### config.mk
export PLATFORM = ihp-sg13g2
export DESIGN_NAME = trace_uart_tx
export DESIGN_NICKNAME = d
export VERILOG_FILES = /design/src/rtl/trace_uart_tx.sv
export SDC_FILE = /design/constraint.sdc
export NUM_CORES = 1
export LEC_CHECK = 0
export BUFFER_PORTS_ARGS = -buffer_cell sg13g2_buf_2
export CORE_ASPECT_RATIO = 1.25
export CORE_MARGIN = 22
export CORE_UTILIZATION = 35
export DETAILED_ROUTE_END_ITERATION = 7
export PLACE_DENSITY_LB_ADDON = 0.15
export SLEW_MARGIN = 20
export SYNTH_ARGS = -nofsm -noshare
export SYNTH_HDL_FRONTEND = slang
export SYNTH_SLANG_ARGS = --single-unit
### constraint.sdc
create_clock -name clk -period 1.7 [get_ports clk]
set_input_delay 0 -clock clk [delete_from_list [all_inputs] [get_ports clk]]
set_output_delay 0 -clock clk [all_outputs]
set_load 0.02 [all_outputs]
### src/rtl/trace_uart_tx.sv
// trace_uart_tx: streams captured {pc, alu} samples as "PPPPPPPP AAAAAAAA\r\n" over an 8N1 UART.
module trace_uart_tx #(
  parameter int CLKS_PER_BIT = 104,
  parameter int DROP_W = 8
) (
  input  logic              clk,
  input  logic              rst,
  input  logic              sample_valid,
  input  logic [31:0]       pc_in,
  input  logic [31:0]       alu_in,
  output logic              tx,
  output logic              busy,
  output logic [DROP_W-1:0] dropped
);
  typedef enum logic [1:0] {IDLE, START, DATA, STOP} state_t;
  localparam logic [15:0] BMAX = 16'(CLKS_PER_BIT - 1);
  state_t            state_q;
  logic [63:0]       active_q, pend_q;
  logic              pend_v_q, tx_q;
  logic [4:0]        char_q;
  logic [2:0]        bit_q;
  logic [15:0]       baud_q;
  logic [DROP_W-1:0] drop_q;
  logic [3:0]        nib_idx, nib;
  logic [7:0]        hx, chr;
  logic              bit_end, line_end, tx_d;
  // Chars 0-7 are pc nibbles 15..8, chars 9-16 are alu nibbles 7..0.
  always_comb begin
    nib_idx  = char_q < 5'd8 ? 4'(5'd15 - char_q) : 4'(5'd16 - char_q);
    nib      = active_q[{nib_idx, 2'b00} +: 4];
    hx       = nib < 4'd10 ? 8'h30 + {4'h0, nib} : 8'h37 + {4'h0, nib};
    chr      = char_q == 5'd8 ? 8'h20 : char_q == 5'd17 ? 8'h0D : char_q == 5'd18 ? 8'h0A : hx;
    bit_end  = baud_q == BMAX;
    line_end = state_q == STOP && bit_end && char_q == 5'd18;
    tx_d     = state_q == DATA ? chr[bit_q] : state_q != START;
  end
  always_ff @(posedge clk) begin
    if (rst) begin
      state_q  <= IDLE;
      tx_q     <= 1'b1;
      pend_v_q <= 1'b0;
      drop_q   <= '0;
      char_q   <= '0;
      bit_q    <= '0;
      baud_q   <= '0;
    end else begin
      tx_q   <= tx_d;
      baud_q <= (state_q == IDLE || bit_end) ? '0 : baud_q + 16'd1;
      case (state_q)
        IDLE: if (sample_valid) begin
          active_q <= {pc_in, alu_in};
          char_q   <= '0;
          state_q  <= START;
        end
        START: if (bit_end) begin
          bit_q   <= '0;
          state_q <= DATA;
        end
        DATA: if (bit_end) begin
          bit_q <= bit_q + 3'd1;
          if (bit_q == 3'd7) state_q <= STOP;
        end
        default: if (bit_end) begin
          state_q <= START;
          char_q  <= char_q + 5'd1;
          if (char_q == 5'd18) begin
            char_q <= '0;
            if (pend_v_q) active_q <= pend_q;
            else if (sample_valid) active_q <= {pc_in, alu_in};
            else state_q <= IDLE;
          end
        end
      endcase
      // At a line boundary the pending slot is consumed, so a same-cycle sample refills it.
      if (line_end && pend_v_q) begin
        pend_v_q <= sample_valid;
        if (sample_valid) pend_q <= {pc_in, alu_in};
      end else if (sample_valid && state_q != IDLE && !line_end) begin
        if (!pend_v_q) begin
          pend_q   <= {pc_in, alu_in};
          pend_v_q <= 1'b1;
        end else if (drop_q != '1) drop_q <= drop_q + DROP_W'(1);
      end
    end
  end
  assign tx      = tx_q;
  assign busy    = state_q != IDLE || pend_v_q;
  assign dropped = drop_q;
endmodule

==> results.ini, run 1 <==
[power_and_ir_drop]
p_per_area_nw_per_um2 = 519
seqPwrFrac = 0.547
power_switching_mw = 2.03
netSwitchingFraction = 0.174
p_int_mw = 9.63
power_leakage_nw = 1620
p_total_mw = 11.7
vdd_drop_max_uv = 14900
clkPwrFrac = 0.354
pwr-share-comb = 0.099

[timing]
fin_crit_ns = 1.75
worst_slack_ns = -0.0509
hold_viol = 0
fin_crit_sh = 1.03
max_freq_mhz = 571
tns_ns = -2.06
relSlewSlack = 0.852
drv_fanout = 1
setup_viol = 104
worst-slew-pin-transition_ns = 0.370
maxSlewViolCount = 0
finClkSkew_ns = 0.0122
rsz0062_at_grt = true

[worst_setup_path]
start_kind = register
r2r_start = baud_q[13]$_SDFF_PP0_
required_ns = 1.96
cp-endpoint = active_q[14]$_DFFE_PP_
r2r_slack_ns = -0.05
path_cells = nor4_2, and3_1, and4_1, nand4_1, inv_2, buf_8, o21ai_1, buf_8, buf_8, buf_2, a21oi_2, a21o_1
slowest_stage = dfrbpq_2
cp_max_fo = 8
r2r_cells = 12
cp.depth = 12
crit_type = register to register
path_buf_inv = 5
slowest_delay_ns = 0.19
arrival_ns = 2.01
worst_setup_path_end_kind = register
cp_top_family = simple AND/OR/NAND/NOR gates
cp_common_cell = buf_8
r2r-end = active_q[14]$_DFFE_PP_
crit_start = baud_q[13]$_SDFF_PP0_

[final_layout]
area_delta_synth_final_pct = 38.2
n_antenna_cell = 0
multiInputGateArea_um2 = 7420
postLayoutCoreUtil = 0.490
seq_area_um2 = 8040
fin_nets = 1445
drive_above_1_share = 0.196
nFillCells = 2674
fin_area_um2 = 22500

[die]
core_region_area_um2 = 45800
die_h_um = 285
rows = 63
die-area_um2 = 67400
initial_core_util = 0.354
io_pins = 77
taps = 0
die_x_um = 237

[route]
antenna_left = 0
viasPerCell = 5.41
vias = 7463
drtIter0Drc = 299
dr.pass1.iters = 4
route.metal4.wl_um = 633
dr_wl_metal3_mm = 15.0
wl_per_cell_um = 24.3
wl_metal2_mm = 17.8
drc = 0
routed_wl_mm = 33.5

[clock_network]
cts_tree = built
cts_sinks = 164
cts_buffers = 49
root_buffer = buf_8
clk_latency_ns = 0.38
clkSlewWorstSetupHoldPaths_ns = 0.03
clk_path_buf_depth = 3
cts.htree.levels = 5

[synthesis]
ys_ff_latch = 164
synth.distinct_cells = 38
yosysWarnings = 1
synth-seq-area-share = 0.494
avgSynthCellArea_um2 = 17.8
ys.flop_type = dfrbpq_1
syn-cell-area_um2 = 16200
syn_inst = 913

[global_routing]
grt_first_pass_wirelength_mm = 51.9
track_usage = 0.0671
grt_max_degree = 17
grt_pass1_vias = 8086
antenna_found_initial = 0
grt_overflow = 0

[run_status]
status = finished, violations left
failed_checks = fanout limit, setup timing

[place]
gp_congestion = 0.494
placed_area_um2 = 18800
dp_hpwl_mm = 25.6
io_buffers = 76

[min_path]
hp-class = input port to register

[flow_run]
timing.max_cap.violations = 0

-- synthesized netlist by cell type (3+ instances only) --
library cell / count / area share
nor3_2: 5 / 0.0050
and3_1: 5 / 0.0039
or3_1: 4 / 0.0031
nand4_1: 5 / 0.0034
o21ai_1: 29 / 0.016
buf_8: 15 / 0.022
nor3_1: 19 / 0.011
dfrbpq_1: 164 / 0.49
buf_1: 37 / 0.017
nor4_1: 12 / 0.0080
a221oi_1: 10 / 0.0089
buf_4: 8 / 0.0071
a21o_1: 66 / 0.052
nand3_1: 76 / 0.042
buf_2: 20 / 0.011
a21oi_1: 95 / 0.053
a22oi_1: 9 / 0.0060
xnor2_1: 12 / 0.011
mux2_1: 94 / 0.10
nor2b_1: 4 / 0.0022
and2_1: 9 / 0.0050
inv_1: 16 / 0.0054
nor2_2: 5 / 0.0034
nand2_1: 94 / 0.042
nand2b_1: 12 / 0.0067
mux4_1: 3 / 0.0070
nor2_1: 55 / 0.025
xor2_1: 13 / 0.012
or2_1: 6 / 0.0034
-- cell type report --
class | instances | share of cell area
flip-flops and latches | 164 | 0.358
inverters | 18 | 0.00452
multi-input cells | 649 | 0.330
clock buffers | 49 | 0.0670
tie cells | 164 | 0.0530
clock inverters | 4 | 0.000969
repair buffers | 332 | 0.186
-- metrics by stage --
stage	setup slack, ns	std cells	hold WS (ns)
3_3_place_gp	-0.128	1241	0.198
2_1_floorplan	0.0225	1076	0.129
3_5_place_dp	-0.140	1241	0.202
6_report	-0.0509	1380	0.183
4_1_cts	-0.0400	1374	0.141
5_1_grt	-0.206	1380	0.128
-- kinds of logic (layout without fill, tap and decap cells) --
family          count (synthesis)  count (layout)  share of synthesized area
other cells                     1             164                   0.000447
buf+inv                        99             403                     0.0657
flops                         164             164                      0.494
simple gates                  317             317                      0.168
xor+xnor                       25              25                     0.0223
mux                            97              97                      0.112
compound gates                210             210                      0.137
-- sequential cells by signal, indices dropped and copies added, names as in the netlist --
| signal | flops |
|---|---|
| tx | 1 |
| baud_q | 16 |
| char_q | 5 |
| bit_q | 3 |
| dropped | 8 |
| pend_q | 64 |
| state_q | 2 |
| active_q | 64 |
| pend_v_q | 1 |
-- cells in the final DEF (no fill, tap or decap), types with 57 or more instances in the layout --
cell type,netlist,final
buf_2,20,103
nand3_1,76,76
tiehi,1,164
mux2_1,94,92
a21o_1,66,66
dlygate4sd3_1,0,66
buf_1,37,117
nand2_1,94,93
dfrbpq_1,164,159
a21oi_1,95,57
-- worst reg2reg max path, stage by stage (launching register included) --
cell and delay [ns]:
dfrbpq_2 0.19, nor4_2 0.18, and3_1 0.17, and4_1 0.17
nand4_1 0.17, inv_2 0.07, buf_8 0.08, o21ai_1 0.12
buf_8 0.15, buf_8 0.09, buf_2 0.08, a21oi_2 0.06
a21o_1 0.08
-- power by group through the flow --
stage / Combinational [mW] / Clock, mW / Sequential [mW]
global route: 1.27 / 4.39 / 6.45
CTS: 1.10 / 4.20 / 6.39
detailed placement: 0.958 / 0 / 6.44
global placement: 0.951 / 0 / 6.43
finish: 1.15 / 4.13 / 6.38
floorplan: 0.717 / 0 / 6.31
-- worst min path at each step --
stage,start,endpoint,slack (ns),cells past startpoint
after detailed placement,pc_in[17],pend_q[49]$_DFFE_PP_,0.20,2
after floorplan,alu_in[10],pend_q[10]$_DFFE_PP_,0.13,1
after CTS,alu_in[29],pend_q[29]$_DFFE_PP_,0.14,3
after global placement,pc_in[10],pend_q[42]$_DFFE_PP_,0.20,2
final,pc_in[9],pend_q[41]$_DFFE_PP_,0.18,3
after global routing,alu_in[30],pend_q[30]$_DFFE_PP_,0.13,3
-- layer usage --
metal	share of wire	global-route usage
Metal2	0.53	0.160
Metal3	0.45	0.112
Metal4	0.019	0.00175
Metal5	0	0
-- what timing repair did --
action	CTS	global route
hold buffers	66	0
setup buffers	14	7
endpoints found under the hold margin	143	0
gates resized for setup	47	64
setup endpoints to repair	130	137
pin swaps	15	31
Power figures use the tool's default switching activity.
==> run 2, diff against run 1 <==
==> constraint.sdc (replaced) <==
create_clock -name clk -period 1.59 [get_ports clk]
set_input_delay 0 -clock clk [delete_from_list [all_inputs] [get_ports clk]]
set_output_delay 0 -clock clk [all_outputs]
set_load 0.02 [all_outputs]
==> results.ini, run 2 (same netlist as run 1, synthesis figures left out) <==
[global_routing]
grt_first_pass_wirelength_mm = 53.4  ; +2.8%
track_usage = 0.0688  ; +0.00169
grt_pass1_vias = 8133  ; +0.58%
grt_overflow = 0  ; unchanged
grt_max_degree = 17  ; unchanged
antenna_found_initial = 0  ; unchanged

[timing]
fin_crit_ns = 1.76  ; +0.00917 ns
setup_viol = 89  ; -14%
relSlewSlack = 0.873  ; +0.0210
hold_viol = 0  ; unchanged
finClkSkew_ns = 0.0264  ; +0.0142 ns
drv_fanout = 1  ; unchanged
rsz0062_at_grt = true
worst_slack_ns = -0.170  ; -0.119 ns
worst-slew-pin-transition_ns = 0.318  ; -0.0527 ns
maxSlewViolCount = 0  ; unchanged
max_freq_mhz = 568  ; -0.52%
fin_crit_sh = 1.11  ; +0.0770

[worst_setup_path]
crit_type = register to register
path_buf_inv = 3  ; -2
cp_top_family = compound AO/OA/AOI/OAI gates
cp_common_cell = a221oi_1
arrival_ns = 2.02  ; about the same
cp_max_fo = 7  ; -1
required_ns = 1.85  ; -0.11 ns
path_cells = o21ai_1, buf_1, buf_2, a221oi_1, or2_1, a221oi_1, buf_2, mux2_1, nand2_2, mux2_1, a221oi_1, a21oi_1, o21ai_1
start_kind = register
worst_setup_path_end_kind = register
slowest_delay_ns = 0.21  ; +0.02 ns
slowest_stage = dfrbpq_2

[clock_network]
clkSlewWorstSetupHoldPaths_ns = 0.03  ; about the same
cts_tree = built
cts.htree.levels = 5  ; unchanged
cts_sinks = 164  ; unchanged
clk_path_buf_depth = 3  ; unchanged
cts_buffers = 49  ; unchanged
root_buffer = buf_8
clk_latency_ns = 0.39  ; about the same

[power_and_ir_drop]
clkPwrFrac = 0.350  ; -0.004
vdd_drop_max_uv = 25900  ; +74%
p_per_area_nw_per_um2 = 536  ; +3.3%
p_int_mw = 10.4  ; +7.7%
netSwitchingFraction = 0.173  ; -0.000631
pwr-share-comb = 0.106  ; +0.007
p_total_mw = 12.6  ; +7.7%
power_switching_mw = 2.18  ; +7.3%
power_leakage_nw = 1570  ; -2.7%
seqPwrFrac = 0.544  ; -0.003

[die]
die_x_um = 237  ; unchanged
io_pins = 77  ; unchanged
taps = 0  ; unchanged
die_h_um = 285  ; unchanged
initial_core_util = 0.354  ; unchanged
core_region_area_um2 = 45800  ; unchanged
die-area_um2 = 67400  ; unchanged
rows = 63  ; unchanged

[route]
drc = 0  ; unchanged
wl_per_cell_um = 24.3  ; about the same
dr.pass1.iters = 4  ; unchanged
viasPerCell = 5.45  ; +0.69%
routed_wl_mm = 34.4  ; +2.8%
vias = 7727  ; +3.5%
antenna_left = 0  ; unchanged
drtIter0Drc = 367  ; +23%

[final_layout]
fin_nets = 1484  ; +2.7%
stdcell_count = 1419  ; +2.8%
final_common_cell = tiehi
reg.largest.list = active_q: 64 flops, pend_q: 64 flops, baud_q: 16 flops
postLayoutCoreUtil = 0.511  ; +0.0208
area_delta_synth_final_pct = 44.1
drive_above_1_share = 0.213  ; +0.0164
layout_common_cells = tiehi (164), dfrbpq_1 (157), buf_1 (148), buf_2 (96), mux2_1 (94)
nFillCells = 2634  ; -1.5%
n_antenna_cell = 0  ; unchanged

[run_status]
status = finished, violations left
failed_checks = fanout limit, setup timing

[place]
dp_hpwl_mm = 25.9  ; +1.1%
placedCellCount = 1270  ; +2.3%
io_buffers = 76  ; unchanged
gp_congestion = 0.497  ; +0.55%

[min_path]
hp-class = input port to register

[flow_run]
timing.max_cap.violations = 0  ; unchanged

-- run 2: changes by cell type in the layout (fill, tap and decap cells not counted), sizes merged --
| cell | before | now |
|---|---|---|
| buf | 315 | 355 |
| dlygate4sd3 | 66 | 65 |
-- run 2: through the flow --
step	setup slack (ns)	hold slack [ns]	TNS, ns	area [um^2]
6_report	-0.170	0.0302	-3.68	23400
5_1_grt	-0.242	0.0220	-19.10	23400
4_1_cts	-0.122	0.00236	-6.13	22900
3_5_place_dp	-0.309	0.201	-13.38	19200
3_3_place_gp	-0.264	0.198	-11.77	19100
2_1_floorplan	-0.0688	0.129	-0.0688	17400
-- run 2: area by class of cell --
class,instances,area (um^2),share of cell area
clock buffers,49,1500,0.0642
clock inverters,4,21.8,0.000930
inverters,18,105,0.00449
multi-input cells,649,7530,0.321
flip-flops and latches,164,8050,0.344
tie cells,164,1190,0.0508
repair buffers,371,5020,0.214
-- run 2: what timing repair did --
action / in CTS / in global routing
pin swaps: 28 / 31
setup buffers: 19 / 17
gates resized for setup: 124 / 45
setup endpoints to repair: 130 / 141
hold buffers: 65 / 0
hold endpoints to repair: 140 / 0
-- run 2: path summary, 6_finish.rpt --
path	slack (ns)	from	endpoint	depth (start not counted)
max	-0.17	char_q[4]$_SDFFE_PP0P_	tx$_SDFF_PP1_	13
min	0.03	sample_valid	char_q[3]$_SDFFE_PP0P_	3
max reg2reg	-0.17	char_q[4]$_SDFFE_PP0P_	tx$_SDFF_PP1_	13
min reg2reg	0.31	active_q[44]$_DFFE_PP_	active_q[44]$_DFFE_PP_	1
-- run 2: worst register-to-register path: stages (launching register included) --
cell      delay (ns)
dfrbpq_2        0.21
o21ai_1         0.14
buf_1           0.11
buf_2           0.09
a221oi_1        0.07
or2_1           0.12
a221oi_1        0.15
buf_2           0.13
mux2_1          0.11
nand2_2         0.05
mux2_1          0.13
a221oi_1        0.14
a21oi_1         0.10
o21ai_1         0.09
-- run 2: power groups by stage --
stage	Clock, mW	Sequential [mW]	Combinational (mW)
after floorplan	0	6.74	0.767
after global placement	0	6.87	1.03
after detailed placement	0	6.88	1.04
after CTS	4.46	6.84	1.27
after global routing	4.66	6.90	1.45
final	4.39	6.83	1.33
-- run 2: routing by layer --
layer | global-route usage | vias up | wire (um)
Metal5 | 0 | - | 15
Metal4 | 0 | 2 | 581
Metal3 | 0.113 | 108 | 15300
Metal2 | 0.168 | 3423 | 18500
Metal1 | - | 4194 | -
==> run 3, diff against run 2 <==
--- a/config.mk
+++ b/config.mk
@@ -11,6 +11,7 @@
 export CORE_UTILIZATION = 35
 export DETAILED_ROUTE_END_ITERATION = 7
 export PLACE_DENSITY_LB_ADDON = 0.15
+export RECOVER_POWER = 25
 export SLEW_MARGIN = 20
 export SYNTH_ARGS = -nofsm -noshare
 export SYNTH_HDL_FRONTEND = slang
==> results.ini, run 3 (same netlist as run 1, synthesis figures left out) <==
[run_status]
status = finished, violations left
failed_checks = fanout limit, setup timing

[worst_setup_path]
r2r-end = tx$_SDFF_PP1_
worst_setup_path_end_kind = register
start_kind = register
r2r_slack_ns = -0.18  ; about the same
cp_common_cell = a221oi_1
slowest_delay_ns = 0.21  ; about the same
arrival_ns = 2.03  ; about the same
path_cells = o21ai_1, buf_1, buf_2, a221oi_1, or2_1, a221oi_1, buf_2, mux2_1, nand2_2, mux2_1, a221oi_1, a21oi_1, o21ai_1
r2r_start = char_q[4]$_SDFFE_PP0P_
cp_max_fo = 7  ; unchanged
required_ns = 1.85  ; about the same
crit_type = register to register
r2r_cells = 13  ; unchanged
slowest_stage = dfrbpq_2

[die]
die_x_um = 237  ; unchanged
initial_core_util = 0.354  ; unchanged
taps = 0  ; unchanged
core_region_area_um2 = 45800  ; unchanged
rows = 63  ; unchanged
io_pins = 77  ; unchanged
die_h_um = 285  ; unchanged
die-area_um2 = 67400  ; unchanged

[clock_network]
clk_path_buf_depth = 3  ; unchanged
cts.htree.levels = 5  ; unchanged
cts_tree = built
root_buffer = buf_8
clk_latency_ns = 0.39  ; about the same
cts_buffers = 49  ; unchanged
cts_sinks = 164  ; unchanged
clkSlewWorstSetupHoldPaths_ns = 0.03  ; about the same

[timing]
drv_fanout = 1  ; unchanged
setup_viol = 89  ; unchanged
max_freq_mhz = 565  ; -0.48%
fin_crit_sh = 1.11  ; +0.00533
finClkSkew_ns = 0.0264  ; -0.0000164 ns
fin_crit_ns = 1.77  ; +0.00847 ns
rsz0062_at_grt = true
relSlewSlack = 0.874  ; about the same
worst-slew-pin-transition_ns = 0.317  ; -0.000538 ns
worst_slack_ns = -0.179  ; -0.00847 ns
hold_viol = 0  ; unchanged
maxSlewViolCount = 0  ; unchanged

[flow_run]
timing.max_cap.violations = 0  ; unchanged

[global_routing]
grt_first_pass_wirelength_mm = 53.4  ; unchanged
grt_overflow = 0  ; unchanged
track_usage = 0.0688  ; unchanged
grt_max_degree = 17  ; unchanged
grt_pass1_vias = 8133  ; unchanged
antenna_found_initial = 0  ; unchanged

[route]
dr.pass1.iters = 4  ; unchanged
routed_wl_mm = 34.5  ; about the same
vias = 7717  ; -0.13%
antenna_left = 0  ; unchanged
drtIter0Drc = 406  ; +11%
viasPerCell = 5.44  ; -0.13%
wl_per_cell_um = 24.3  ; about the same
drc = 0  ; unchanged

[final_layout]
n_antenna_cell = 0  ; unchanged
area_delta_synth_final_pct = 44.0  ; about the same
drive_above_1_share = 0.206  ; -0.00634
postLayoutCoreUtil = 0.510  ; about the same
layout_common_cells = tiehi (164), dfrbpq_1 (157), buf_1 (157), mux2_1 (94), nand2_1 (92)
fin_nets = 1484  ; unchanged
reg.largest.list = active_q: 64 flops, pend_q: 64 flops, baud_q: 16 flops
final_common_cell = tiehi
fin_area_um2 = 23400  ; about the same
nFillCells = 2639  ; +0.19%

[power_and_ir_drop]
p_per_area_nw_per_um2 = 537  ; about the same
vdd_drop_max_uv = 25800  ; about the same
power_leakage_nw = 1570  ; about the same
p_total_mw = 12.6  ; about the same

[place]
dp_hpwl_mm = 25.9  ; unchanged
placed_area_um2 = 19200  ; unchanged
io_buffers = 76  ; unchanged
gp_congestion = 0.497  ; unchanged

[min_path]
hp-class = input port to register
hp-start = sample_valid
min_path_cells = 3  ; unchanged
holdPathEnd = char_q[3]$_SDFFE_PP0P_

## run 3: layer usage
layer	vias to the layer above	GRT usage	routed length, um
Metal1	4195	-	-
Metal2	3427	0.168	18600
Metal3	95	0.113	15400
Metal4	0	0	518
Metal5	-	0	0
## run 3: what timing repair did
action / CTS / global route
hold buffers: 65 / 0
setup buffers: 19 / 17
pin swaps: 28 / 31
setup endpoints to repair: 130 / 141
gates cloned: 0 / 0
resized for setup: 124 / 45
hold endpoints to repair: 140 / 0
## run 3: per-stage QoR
stage	std cells	worst slack [ns]	setup TNS [ns]	hold WS, ns
floorplan	1076	-0.0688	-0.0688	0.129
global placement	1268	-0.264	-11.77	0.198
detailed placement	1270	-0.309	-13.38	0.201
CTS	1405	-0.122	-6.13	0.00236
global route	1419	-0.242	-19.10	0.0220
finish	1419	-0.179	-3.79	0.0337
## run 3: worst max path at each step
stage / endpoint / cells after the start / startpoint / slack [ns]
floorplan: tx$_SDFF_PP1_ / 13 / char_q[4]$_SDFFE_PP0P_ / -0.07
global placement: tx$_SDFF_PP1_ / 10 / char_q[4]$_SDFFE_PP0P_ / -0.26
detailed placement: active_q[50]$_DFFE_PP_ / 12 / baud_q[13]$_SDFF_PP0_ / -0.31
CTS: tx$_SDFF_PP1_ / 11 / char_q[3]$_SDFFE_PP0P_ / -0.12
global route: tx$_SDFF_PP1_ / 13 / char_q[4]$_SDFFE_PP0P_ / -0.24
finish: tx$_SDFF_PP1_ / 13 / char_q[4]$_SDFFE_PP0P_ / -0.18
## run 3: worst max-delay path: cells and delay by family, from the launching register on
family,cells,cell delay [ns]
multiplexers,2,0.25
buffers and inverters,3,0.34
AO/OA/AOI/OAI,6,0.69
AND/OR/NAND/NOR,2,0.18
flip-flops,1,0.21
## run 3: layout make-up
cell class,instances,area [um^2],area share
Multi-Input combinational cell,649,7530,0.322
Timing Repair Buffer,371,5000,0.214
Sequential cell,164,8050,0.344
Clock buffer,49,1500,0.0643
Clock inverter,4,21.8,0.000931
Inverter,18,105,0.00450
Tie cell,164,1190,0.0509
## run 3: power breakdown
part           internal, mW  switching (mW)  total (mW)
clock network          2.99            1.40        4.40
registers              6.54           0.283        6.83
logic                 0.837           0.495        1.33
total                  10.4            2.18        12.6
